<file path="src/rtl/stall_ctrl.sv">
// stall_ctrl: hazard and stall controller for the five-stage pipeline.
//
// Each cycle it decides whether fetch advances, whether F/D holds, and
// whether a bubble enters D/E. Register hazards come from a Tuse/Tnew
// comparison against the instructions in E and M. A busy counter covers
// the multi-cycle multiply/divide window so that HI/LO users in D wait.
//
// Optional feature macro: STALL_CTRL_MD_EN
//   defined   - busy counter, md_busy and the MD stall are built.
//   undefined - no counter, md_busy tied low, MD inputs ignored.
//
// Ports:
//   clk, reset             clock; synchronous active-high reset
//   d_rs_addr, d_rt_addr   source register indices of the D instruction
//   d_rs_tuse, d_rt_tuse   cycles until D needs the source (3 = not read)
//   e_wa, e_tnew           destination / cycles-to-forwardable of E
//   m_wa, m_tnew           destination / cycles-to-forwardable of M
//   d_md_use               D holds a mult/div/HI/LO instruction
//   e_md_start, e_md_div   E starts a multiply (div=0) or divide (div=1)
//   pc_en, fd_en           PC and F/D register enables
//   de_flush               D/E register clears to a nop on the next edge
//   md_busy                multiply/divide unit occupied
module stall_ctrl #(
  parameter int MULT_CYCLES = 5,
  parameter int DIV_CYCLES  = 10
) (
  input  logic       clk,
  input  logic       reset,
  input  logic [4:0] d_rs_addr,
  input  logic [4:0] d_rt_addr,
  input  logic [1:0] d_rs_tuse,
  input  logic [1:0] d_rt_tuse,
  input  logic [4:0] e_wa,
  input  logic [1:0] e_tnew,
  input  logic [4:0] m_wa,
  input  logic [1:0] m_tnew,
  input  logic       d_md_use,
  input  logic       e_md_start,
  input  logic       e_md_div,
  output logic       pc_en,
  output logic       fd_en,
  output logic       de_flush,
  output logic       md_busy
);

  logic stall_rs;
  logic stall_rt;
  logic md_stall;
  logic md_active;
  logic stall;

  // A source stalls when a producer in E or M writes it and its result
  // will not be forwardable before D needs it. $0 and unread sources
  // never stall.
  always_comb begin
    stall_rs = (d_rs_addr != 5'd0) && (d_rs_tuse != 2'd3) &&
               (((e_wa == d_rs_addr) && (e_tnew > d_rs_tuse)) ||
                ((m_wa == d_rs_addr) && (m_tnew > d_rs_tuse)));
    stall_rt = (d_rt_addr != 5'd0) && (d_rt_tuse != 2'd3) &&
               (((e_wa == d_rt_addr) && (e_tnew > d_rt_tuse)) ||
                ((m_wa == d_rt_addr) && (m_tnew > d_rt_tuse)));
  end

`ifdef STALL_CTRL_MD_EN
  localparam int MAX_CYCLES = (MULT_CYCLES > DIV_CYCLES) ? MULT_CYCLES : DIV_CYCLES;
  localparam int CNT_W_RAW  = $clog2(MAX_CYCLES + 1);
  localparam int CNT_W      = (CNT_W_RAW < 4) ? 4 : CNT_W_RAW;

  logic [CNT_W-1:0] cnt;

  // Busy counter: a start is only accepted when idle; a start while the
  // unit is still counting is dropped and the count keeps running down.
  always_ff @(posedge clk) begin
    if (reset) begin
      cnt <= '0;
    end else if (e_md_start && (cnt == '0)) begin
      cnt <= e_md_div ? CNT_W'(DIV_CYCLES) : CNT_W'(MULT_CYCLES);
    end else if (cnt != '0) begin
      cnt <= cnt - CNT_W'(1);
    end
  end

  // The starting instruction itself already blocks a HI/LO user in D,
  // before the counter has been loaded.
  assign md_active = (cnt != '0);
  assign md_stall  = d_md_use && (md_active || e_md_start);
`else
  logic md_inputs_unused;
  localparam int MD_CYCLES_UNUSED = MULT_CYCLES + DIV_CYCLES;

  assign md_inputs_unused = ^{d_md_use, e_md_start, e_md_div};
  assign md_active        = 1'b0;
  assign md_stall         = 1'b0;
`endif

  // While reset is high the hazard logic is masked so the pipeline
  // registers can clear themselves.
  always_comb begin
    stall    = 1'b0;
    pc_en    = 1'b1;
    fd_en    = 1'b1;
    de_flush = 1'b0;
    md_busy  = 1'b0;
    if (!reset) begin
      stall    = stall_rs || stall_rt || md_stall;
      pc_en    = !stall;
      fd_en    = !stall;
      de_flush = stall;
      md_busy  = md_active;
    end
  end

endmodule

</file>
<file path="config.mk">
export PLATFORM = ihp-sg13g2
export DESIGN_NAME = stall_ctrl
export DESIGN_NICKNAME = d
export VERILOG_FILES = /design/src/rtl/stall_ctrl.sv
export SDC_FILE = /design/constraint.sdc
export NUM_CORES = 1
export LEC_CHECK = 0
export BUFFER_PORTS_ARGS = -buffer_cell sg13g2_buf_2
export CAP_MARGIN = 20
export CORE_AREA = 24 24 87 90
export DETAILED_ROUTE_END_ITERATION = 7
export DIE_AREA = 0 0 111 114
export PLACE_DENSITY_LB_ADDON = 0.1
export SKIP_LAST_GASP = 1
export SYNTH_ARGS = -nofsm -noshare
export SYNTH_HDL_FRONTEND = slang
export SYNTH_SLANG_ARGS = --single-unit
export TNS_END_PERCENT = 50
</file>
<file path="constraint.sdc">
create_clock -name vclk -period 0.8
set_input_delay 0.08 -clock vclk [all_inputs]
set_output_delay 0.08 -clock vclk [all_outputs]
set_load 0.05 [all_outputs]
</file>
==> insert_results.sql, run 1 <==
INSERT INTO impl_metrics (metric_group, metric, value, unit) VALUES
('drt', 'wire_per_inst', '22.50', 'µm'),
('drt', 'wl_metal3', '1050', 'µm'),
('drt', 'drc_errors', '0', ''),
('power_and_ir_drop', 'p_switching', '90.53', 'µW'),
('grt', 'initial_antenna_violation_count', '0', ''),
('placement', 'detailedPlace.worstSlack', '-0.2084', 'ns'),
('grt', 'grt_max_degree', '5', ''),
('power_and_ir_drop', 'static-leakage-power', '0.1689', 'µW'),
('final_layout', 'layout-drive-gt1-share', '0.3178', ''),
('sta', 'slew_headroom', '0.9364', ''),
('final_layout', 'area_of_combinational_cells_with_multiple_inputs', '604.2', 'µm²'),
('final_layout', 'mostFrequentLayoutCell', 'sg13g2_buf_2', ''),
('sta', 'worst_slew_pin_slew', '0.1594', 'ns'),
('power_and_ir_drop', 'seq_cell_power', '0', 'µW'),
('critical_path', 'setup.worst_path.class', 'input pin to primary output', ''),
('placement', 'dp_hpwl', '2280', 'µm'),
('power_and_ir_drop', 'share_seq_of_total_power', '0', ''),
('status', 'failed_checks', 'setup timing', ''),
('placement', 'gp_routability_congestion', '0.4985', ''),
('synth', 'yosysUniqueCellTypes', '19', ''),
('die', 'well_tap_count', '0', ''),
('sta', 'timing.final.hold_violations', '0', ''),
('die', 'floorplan.core_area', '3803', 'µm²'),
('die', 'floorplan.initialDensity', '0.1656', ''),
('drt', 'drt.antenna.violating_nets', '0', ''),
('final_layout', 'nFillCells', '290', ''),
('grt', 'grt_overflow_total', '0', ''),
('grt', 'grt_usage', '0.02687', ''),
('flow_run', 'number_of_violations_of_the_max_capacitance_limit', '0', ''),
('synth', 'netlist_area', '629.6', 'µm²'),
('grt', 'wire_length_of_the_first_global_routing_pass', '3808', 'µm'),
('drt', 'wire_length_on_metal4', '0', 'µm'),
('drt', 'wl_metal2', '1358', 'µm'),
('final_layout', 'area_growth_syn_to_layout', '82.13', '%'),
('drt', 'drt_wl_total', '2408', 'µm'),
('final_layout', 'final_net_count', '142', ''),
('critical_path', 'critical_path.max_stage_delay', '0.16', 'ns'),
('placement', 'dpl_cell_area', '1041', 'µm²'),
('synth', 'postSynthCellCount', '58', ''),
('final_layout', 'area_taken_by_flip_flops_and_latches', '0', 'µm²'),
('critical_path', 'critical-path-top-delay-family', 'compound AO/OA/AOI/OAI gates', ''),
('final_layout', 'num_antenna_cells', '0', ''),
('placement', 'io_buffer_count', '32', ''),
('status', 'run_status', 'complete, but fails checks', ''),
('sta', 'fanout_violations', '0', ''),
('sta', 'post-route-min-period', '0.9533', 'ns'),
('die', 'ios', '37', ''),
('critical_path', 'crit_path_max_fanout', '2', ''),
('sta', 'timing_max_transition_violations_final', '0', ''),
('drt', 'first_iter_violations', '36', ''),
('final_layout', 'final_cell_area', '1147', 'µm²'),
('power_and_ir_drop', 'power.combinational.fraction', '0.999', ''),
('power_and_ir_drop', 'vdd_ir_drop_max', '0.001013', 'V'),
('sta', 'setup_viol', '3', ''),
('final_layout', 'layout.core_utilization', '0.3015', ''),
('die', 'core.rowCount', '16', ''),
('sta', 'tns', '-0.3874', 'ns'),
('grt', 'grt_pass1_vias', '618', ''),
('critical_path', 'setup.worst_path.start_class', 'input pin', ''),
('critical_path', 'arrival', '0.87', 'ns'),
('final_layout', 'num-clock-buffers', '0', ''),
('die', 'design.die.area', '12650', 'µm²'),
('sta', 'setup_ws', '-0.1533', 'ns'),
('min_path', 'kind_of_path_behind_the_tightest_hold_check', 'input pin to primary output', ''),
('final_layout', 'layout.cells.most_common_list', 'sg13g2_buf_2 (26), sg13g2_buf_1 (19), sg13g2_xor2_1 (14), sg13g2_a21oi_1 (7), sg13g2_xnor2_1 (5)', ''),
('power_and_ir_drop', 'power_per_cell_area', '181.7', 'nW/µm²'),
('power_and_ir_drop', 'power_combinational', '208', 'µW'),
('critical_path', 'crit_path_cell_trace', 'buf_2 > xor2_1 > nor3_2 > nand3_1 > o21ai_1 > a21o_1 > buf_8', ''),
('critical_path', 'worst_setup_path_end_kind', 'primary output', ''),
('power_and_ir_drop', 'switching_share', '0.4346', ''),
('final_layout', 'seq_cell_count', '0', '');
through the flow:
stage          hold slack [ns]  std cells
2_1_floorplan           0.3888         58
3_3_place_gp            0.4939        106
3_5_place_dp            0.4950        106
4_1_cts                 0.4953        107
5_1_grt                 0.5073        107
6_report                0.4757        107
power groups by stage:
stage | clock network (µW) | logic (µW) | registers, µW
after floorplan | 0 | 87.3 | 0
after global routing | 0 | 233 | 0
after CTS | 0 | 209 | 0
after detailed placement | 0 | 189 | 0
after global placement | 0 | 192 | 0
cells by family (layout without fill, tap and decap cells):
family / after synthesis / after routing / synth area share
XOR/XNOR: 19 / 19 / 0.4380
AND/OR/NAND/NOR: 19 / 19 / 0.2853
AO/OA/AOI/OAI: 14 / 14 / 0.2161
buffers and inverters: 5 / 54 / 0.04899
other: 1 / 1 / 0.01153
worst paths after layout:
kind,start,cells after the start,endpoint,slack (ns)
setup / recovery,m_wa[0],7,de_flush,-0.15
hold / removal,reset,4,pc_en,0.48
final cells by class:
| type | instances | share of cell area |
|---|---|---|
| Inverter | 3 | 0.01424 |
| Timing Repair Buffer | 51 | 0.4525 |
| Tie cell | 1 | 0.006329 |
| Multi-Input combinational cell | 52 | 0.5269 |
metal layers:
metal   part of all wire  vias up
Metal1                 -      295
Metal2              0.56      213
Metal3              0.44        0
Metal4                 0        0
Metal5                 0        -
synth_stat cells (all sizes together):
master,n,area share
inv,3,0.026
or2,1,0.014
nor3,2,0.029
nor4,1,0.017
nand4,3,0.052
o21ai,4,0.058
nor2,4,0.046
buf,2,0.023
nand3b,1,0.020
nand2b,4,0.058
xnor2,5,0.12
nand2,1,0.012
a21o,1,0.020
a21oi,8,0.12
tielo,1,0.012
a221oi,1,0.023
nand3,1,0.014
xor2,14,0.32
or4,1,0.023
timing repair:
action / CTS / global route
setup endpoints to repair: 3 / 3
hold buffers: 0 / 0
setup buffers: 1 / 0
gates resized for setup: 7 / 2
pin swaps: 6 / 2
endpoints found under the hold margin: 0 / 0
Note: power is estimated with default switching activity, not from simulation.
==> inputs of run 2 (changes only) <==
Settings changed: SKIP_LAST_GASP 1 to not set.
==> run 2 against run 1 <==
The run still ends with setup timing unresolved. First-iteration DRC count up 14%. Maximum frequency up 0.24%. Via count down 1.4%. Sequential cell count unchanged. Power up 2.6%. Routed wire length up 0.33%. Combinational power up 3%. Sequential share of layout area unchanged. Setup slack better by 0.0023 ns. Clock-buffer cell count unchanged. Die area unchanged. Critical path type unchanged. Largest power group unchanged.
==> insert_results.sql, run 2 (same netlist as run 1, synthesis figures left out) <==
INSERT INTO impl_metrics (metric_group, metric, value, unit) VALUES
('status', 'run_status', 'complete, but fails checks', ''),
('status', 'failed_checks', 'setup timing', ''),
('min_path', 'whs_path_depth', '4', ''),
('die', 'core.rowCount', '16', ''),
('grt', 'grt_overflow_total', '0', ''),
('drt', 'dr_total_vias', '501', ''),
('sta', 'setup_ws', '-0.1510', 'ns'),
('placement', 'dp_hpwl', '2280', 'µm'),
('die', 'fp.dieW', '111', 'µm'),
('die', 'floorplan.core_area', '3803', 'µm²'),
('critical_path', 'worst_setup_path_end_kind', 'primary output', ''),
('grt', 'grt_max_degree', '5', ''),
('placement', 'gp_routability_congestion', '0.4985', ''),
('final_layout', 'layout-drive-gt1-share', '0.3271', ''),
('grt', 'initial_antenna_violation_count', '0', ''),
('die', 'design.die.area', '12650', 'µm²'),
('power_and_ir_drop', 'seq_cell_power', '0', 'µW'),
('die', 'die_height', '114', 'µm'),
('sta', 'setup_viol', '3', ''),
('critical_path', 'crit_path_max_fanout', '2', ''),
('power_and_ir_drop', 'switching_share', '0.4275', ''),
('sta', 'achievable-frequency', '1.051', 'GHz'),
('sta', 'slew_headroom', '0.9364', ''),
('die', 'ios', '37', ''),
('final_layout', 'area_growth_syn_to_layout', '86.46', '%'),
('critical_path', 'arrival', '0.87', 'ns'),
('final_layout', 'final-instance-count-excl-fill', '107', ''),
('critical_path', 'setup.worst_path.class', 'input pin to primary output', ''),
('power_and_ir_drop', 'static-leakage-power', '0.1682', 'µW'),
('drt', 'wire_per_inst', '22.58', 'µm'),
('flow_run', 'number_of_violations_of_the_max_capacitance_limit', '0', ''),
('placement', 'detailedPlace.worstSlack', '-0.2084', 'ns'),
('power_and_ir_drop', 'largestPowerGroup', 'combinational logic', ''),
('min_path', 'kind_of_path_behind_the_tightest_hold_check', 'input pin to primary output', ''),
('grt', 'grt_pass1_vias', '614', ''),
('final_layout', 'num_antenna_cells', '0', ''),
('power_and_ir_drop', 'internal-power', '122.2', 'µW'),
('sta', 'grt_setup_unrepaired', 'true', ''),
('power_and_ir_drop', 'share_seq_of_total_power', '0', ''),
('power_and_ir_drop', 'vdd_ir_drop_max', '0.001013', 'V'),
('final_layout', 'seq_cell_count', '0', ''),
('final_layout', 'num-clock-buffers', '0', ''),
('drt', 'drt-vias-per-instance', '4.682', ''),
('drt', 'first_iter_violations', '41', ''),
('drt', 'drt_pass1_iterations', '2', ''),
('sta', 'worst_slew_pin_slew', '0.1594', 'ns'),
('power_and_ir_drop', 'power_per_cell_area', '182.0', 'nW/µm²'),
('power_and_ir_drop', 'p_switching', '91.35', 'µW'),
('final_layout', 'final_net_count', '142', ''),
('critical_path', 'setup.worst_path.start_class', 'input pin', ''),
('placement', 'io_buffer_count', '32', ''),
('sta', 'timing.final.hold_violations', '0', ''),
('critical_path', 'worst-endpoint-required', '0.72', 'ns'),
('sta', 'post-route-min-period', '0.9510', 'ns'),
('die', 'well_tap_count', '0', ''),
('final_layout', 'layout.cells.most_common_list', 'sg13g2_buf_2 (26), sg13g2_buf_1 (19), sg13g2_xor2_1 (14), sg13g2_a21oi_1 (6), sg13g2_xnor2_1 (5)', ''),
('drt', 'drc_errors', '0', ''),
('final_layout', 'area_taken_by_flip_flops_and_latches', '0', 'µm²'),
('power_and_ir_drop', 'power_combinational', '214', 'µW'),
('drt', 'drt.antenna.violating_nets', '0', ''),
('sta', 'fin_worst_hold_slack', '0.4788', 'ns'),
('die', 'floorplan.initialDensity', '0.1656', ''),
('final_layout', 'mostFrequentLayoutCell', 'sg13g2_buf_2', ''),
('grt', 'grt_usage', '0.02679', ''),
('drt', 'drt_wl_total', '2416', 'µm'),
('sta', 'fanout_violations', '0', ''),
('final_layout', 'layout.core_utilization', '0.3087', ''),
('sta', 'min_period_over_period', '1.189', ''),
('power_and_ir_drop', 'power.combinational.fraction', '0.999', ''),
('grt', 'wire_length_of_the_first_global_routing_pass', '3794', 'µm'),
('sta', 'timing_max_transition_violations_final', '0', ''),
('placement', 'placed_cells', '106', '');
-- run 2: cell types whose count changed in the layout (fill, tap and decap cells not counted) --
cell            before  now
sg13g2_buf_16        1    2
sg13g2_a21oi_2       1    2
sg13g2_a21oi_1       7    6
sg13g2_buf_8         3    2
-- run 2: what timing repair did --
| item | CTS | global route |
|---|---|---|
| gates resized for setup | 9 | 2 |
| pin swaps | 7 | 2 |
| setup buffers | 1 | 0 |
| endpoints found under the hold margin | 0 | 0 |
| endpoints found under the setup margin | 3 | 3 |
| hold buffers | 0 | 0 |
-- run 2: layout make-up --
type	count	area (µm²)
fillers	287	2629
tie cells	1	7.258
repair buffers	51	540.7
multi-input cells	52	609.6
inverters	3	16.33
-- run 2: worst paths after layout --
path / start / to / slack, ns
worst max-delay path: m_wa[0] / de_flush / -0.15
worst min-delay path: reset / pc_en / 0.48
-- run 2: worst max-delay path, stage by stage --
cell and delay, ns:
sg13g2_buf_2 0.07, sg13g2_xor2_1 0.10, sg13g2_nor3_1 0.15, sg13g2_nand4_1 0.16, sg13g2_a21oi_2 0.11, sg13g2_a21o_1 0.11
sg13g2_buf_8 0.09
-- run 2: metrics by stage --
stage,power [µW],TNS [ns],area [µm²]
floorplan,87.30,-0.1546,651.4
global placement,191.7,-0.6259,1041
detailed placement,188.9,-0.5432,1041
CTS,210.2,-0.4405,1147
global route,237.3,-0.6888,1174
finish,213.7,-0.3910,1174
-- run 2: routing by layer --
layer / track usage / routed length, µm
Metal3: 0.04234 / 1036
Metal2: 0.06826 / 1379
Metal5: 0 / 0
Metal4: 0 / 0
-- run 2: power by group through the flow --
stage	sequential [µW]	clock [µW]	combinational [µW]
5_1_grt	0	0	237
4_1_cts	0	0	210
3_5_place_dp	0	0	189
3_3_place_gp	0	0	192
2_1_floorplan	0	0	87.3
==> inputs of run 3 (changes only) <==
Settings changed: ABC_AREA set to 1, SETUP_SLACK_MARGIN set to 0.1.
==> run 3 against run 2 <==
The flow still finishes with violations (setup timing). First-iteration DRC count is 34% lower. Synthesized cell count is 53% higher. Synthesized area is 30% higher. Maximum frequency is 11% higher. Critical endpoint is now fd_en.
==> insert_results.sql, run 3 <==
INSERT INTO impl_metrics (metric_group, metric, value, unit) VALUES
('final_layout', 'num-clock-buffers', '0', ''),
('critical_path', 'setup.worst_path.class', 'input pin to primary output', ''),
('sta', 'grt_setup_unrepaired', 'true', ''),
('sta', 'achievable-frequency', '1.162', 'GHz'),
('die', 'core.rowCount', '16', ''),
('critical_path', 'worst_setup_path_end_kind', 'primary output', ''),
('min_path', 'holdPathEnd', 'de_flush', ''),
('final_layout', 'nFillCells', '264', ''),
('final_layout', 'num_antenna_cells', '0', ''),
('placement', 'dp_hpwl', '2485', 'µm'),
('synth', 'synth_most_common_cell', 'sg13g2_nand2_1', ''),
('critical_path', 'crit_path_max_fanout', '3', ''),
('sta', 'setup_viol', '3', ''),
('die', 'ios', '37', ''),
('synth', 'synth_top_area_share', '0.3009', ''),
('placement', 'io_buffer_count', '32', ''),
('final_layout', 'area_of_combinational_cells_with_multiple_inputs', '807.4', 'µm²'),
('power_and_ir_drop', 'share_seq_of_total_power', '0', ''),
('power_and_ir_drop', 'internal-power', '163.5', 'µW'),
('sta', 'fanout_violations', '0', ''),
('power_and_ir_drop', 'power.combinational.fraction', '1.000', ''),
('critical_path', 'arrival', '0.78', 'ns'),
('drt', 'wire_length_on_metal4', '12', 'µm'),
('synth', 'dominant_cells_by_area_after_synthesis', 'sg13g2_nand2_1 (30%), sg13g2_xnor2_1 (23%), sg13g2_nor2_1 (11%), sg13g2_xor2_1 (5.3%), sg13g2_inv_2 (4.4%)', ''),
('sta', 'slew_headroom', '0.9270', ''),
('synth', 'postSynthCellCount', '89', ''),
('flow_run', 'number_of_violations_of_the_max_capacitance_limit', '0', ''),
('power_and_ir_drop', 'total_power', '285.6', 'µW'),
('min_path', 'kind_of_path_behind_the_tightest_hold_check', 'input pin to primary output', ''),
('grt', 'grt_pass1_vias', '668', ''),
('power_and_ir_drop', 'switching_share', '0.4269', ''),
('critical_path', 'setup.worst_path.start_class', 'input pin', ''),
('placement', 'placed_cells', '127', ''),
('grt', 'grt_overflow_total', '0', ''),
('final_layout', 'layout-drive-gt1-share', '0.5197', ''),
('die', 'die_height', '114', 'µm'),
('drt', 'drt_pass1_iterations', '4', ''),
('drt', 'wire_per_inst', '22.39', 'µm'),
('placement', 'gp_routability_congestion', '0.5216', ''),
('drt', 'drt_wl_total', '2843', 'µm'),
('drt', 'wl_metal2', '1637', 'µm'),
('sta', 'tns', '-0.1510', 'ns'),
('drt', 'drt-vias-per-instance', '4.583', ''),
('sta', 'timing.final.hold_violations', '0', ''),
('power_and_ir_drop', 'static-leakage-power', '0.1556', 'µW'),
('drt', 'drt.antenna.violating_nets', '0', ''),
('sta', 'worst_slew_pin_slew', '0.1830', 'ns'),
('grt', 'grt_max_degree', '5', ''),
('die', 'fp.dieW', '111', 'µm'),
('die', 'floorplan.core_area', '3803', 'µm²'),
('synth', 'yosysWarnings', '0', ''),
('grt', 'wire_length_of_the_first_global_routing_pass', '4039', 'µm'),
('power_and_ir_drop', 'seq_cell_power', '0', 'µW'),
('die', 'floorplan.initialDensity', '0.2156', ''),
('final_layout', 'final-instance-count-excl-fill', '127', ''),
('drt', 'first_iter_violations', '27', ''),
('drt', 'wl_metal3', '1193', 'µm'),
('synth', 'synth.avg_cell_area', '9.215', 'µm²'),
('grt', 'initial_antenna_violation_count', '0', ''),
('die', 'design.die.area', '12650', 'µm²'),
('sta', 'post-route-min-period', '0.8606', 'ns'),
('sta', 'min_period_over_period', '1.076', ''),
('final_layout', 'area_growth_syn_to_layout', '81.86', '%'),
('power_and_ir_drop', 'p_switching', '121.9', 'µW'),
('synth', 'netlist_top_cells_count', 'sg13g2_nand2_1 (34), sg13g2_xnor2_1 (13), sg13g2_nor2_1 (12), sg13g2_inv_2 (5)', ''),
('synth', 'yosysUniqueCellTypes', '19', ''),
('sta', 'timing_max_transition_violations_final', '0', ''),
('status', 'run_status', 'complete, but fails checks', ''),
('min_path', 'worstHoldStart', 'reset', ''),
('die', 'well_tap_count', '0', ''),
('final_layout', 'mostFrequentLayoutCell', 'sg13g2_nand2_1', ''),
('synth', 'netlist_area', '820.1', 'µm²'),
('power_and_ir_drop', 'vdd_ir_drop_max', '0.001937', 'V'),
('final_layout', 'seq_cell_count', '0', ''),
('final_layout', 'layout.cells.most_common_list', 'sg13g2_nand2_1 (20), sg13g2_buf_2 (19), sg13g2_nand2_2 (17), sg13g2_xnor2_1 (13), sg13g2_buf_8 (10)', ''),
('power_and_ir_drop', 'power_per_cell_area', '191.5', 'nW/µm²'),
('synth', 'synth_largest_area_cell', 'sg13g2_nand2_1', ''),
('status', 'failed_checks', 'setup timing', ''),
('final_layout', 'final_cell_area', '1491', 'µm²'),
('critical_path', 'worst-endpoint-required', '0.72', 'ns'),
('synth', 'synth-seq-area-share', '0', ''),
('final_layout', 'final_net_count', '162', ''),
('final_layout', 'area_taken_by_flip_flops_and_latches', '0', 'µm²'),
('power_and_ir_drop', 'power_combinational', '285', 'µW'),
('drt', 'drc_errors', '0', ''),
('power_and_ir_drop', 'largestPowerGroup', 'combinational logic', ''),
('drt', 'dr_total_vias', '582', ''),
('placement', 'dpl_cell_area', '1165', 'µm²'),
('grt', 'grt_usage', '0.02851', ''),
('synth', 'syn_nets', '122', ''),
('sta', 'setup_ws', '-0.06057', 'ns'),
('min_path', 'whs_path_depth', '3', '');
run 3: cell types whose count changed after synthesis, moves of 2 or more:
cell,previous run,this run
sg13g2_inv_1,3,1
sg13g2_nand2_2,0,3
sg13g2_a21oi_1,8,0
sg13g2_inv_2,0,5
sg13g2_inv_4,0,2
sg13g2_nor2_1,4,12
sg13g2_xnor2_1,5,13
sg13g2_xor2_1,14,3
sg13g2_nor2_2,0,2
sg13g2_nand2_1,1,34
sg13g2_nand4_1,3,0
sg13g2_o21ai_1,4,0
run 3: layer usage:
layer   track usage  vias up  share of wire
Metal5            0        -              0
Metal4            0        0         0.0042
Metal3      0.04689        2           0.42
Metal2      0.07019      239           0.58
Metal1            -      341              -
run 3: metrics by stage:
step | hold slack (ns) | setup WS (ns) | utilization
after floorplan | 0.2259 | -0.04773 | -
after global placement | 0.3754 | -0.08370 | 0.3063
after detailed placement | 0.3781 | -0.09275 | 0.3063
after CTS | 0.3411 | -0.05877 | 0.3531
after global routing | 0.3518 | -0.1228 | 0.3922
final | 0.3368 | -0.06057 | 0.3922
run 3: worst max-delay path: stages:
cell and delay, ns:
sg13g2_buf_2 0.07, sg13g2_xnor2_1 0.09, sg13g2_nand2_1 0.08, sg13g2_nor2_2 0.07, sg13g2_nand2_1 0.07, sg13g2_nand2_2 0.04
sg13g2_nand2_2 0.06, sg13g2_nand2_2 0.04, sg13g2_nand2b_2 0.07, sg13g2_buf_8 0.10
run 3: how the worst max path moves through the flow:
| stage | start | to | slack [ns] | cells after the start |
|---|---|---|---|---|
| global placement | m_wa[4] | pc_en | -0.08 | 10 |
| finish | d_rs_addr[4] | fd_en | -0.06 | 10 |
| detailed placement | d_rt_tuse[1] | fd_en | -0.09 | 12 |
| CTS | d_rt_addr[1] | fd_en | -0.06 | 10 |
| global route | m_wa[3] | fd_en | -0.12 | 10 |
| floorplan | d_rt_tuse[1] | pc_en | -0.05 | 11 |
run 3: timing repair:
item / CTS / global route
gates cloned: 0 / 0
setup buffers: 0 / 0
setup endpoints to repair: 3 / 3
hold buffers: 0 / 0
pin swaps: 20 / 13
gates resized for setup: 19 / 21
run 3: power groups by stage:
stage                     Combinational [µW]  Sequential [µW]  Clock, µW
after detailed placement                 211                0          0
after floorplan                          110                0          0
after global placement                   211                0          0
after global routing                     310                0          0
after CTS                                249                0          0
run 3: cell type report:
| class | count | area share |
|---|---|---|
| Multi-Input combinational cell | 78 | 0.5414 |
| Timing Repair Buffer | 40 | 0.4039 |
| Inverter | 8 | 0.04988 |
| Tie cell | 1 | 0.004866 |
run 3: cell families (layout without fill, tap and decap cells):
logic type	after synthesis	after routing	share of synthesized area
and+or+nand+nor	60	60	0.5819
xor gates and xnor gates	16	16	0.2832
buffers and inverters	10	48	0.09514
AOI/OAI and AO/OA	2	2	0.03093
other	1	1	0.008850
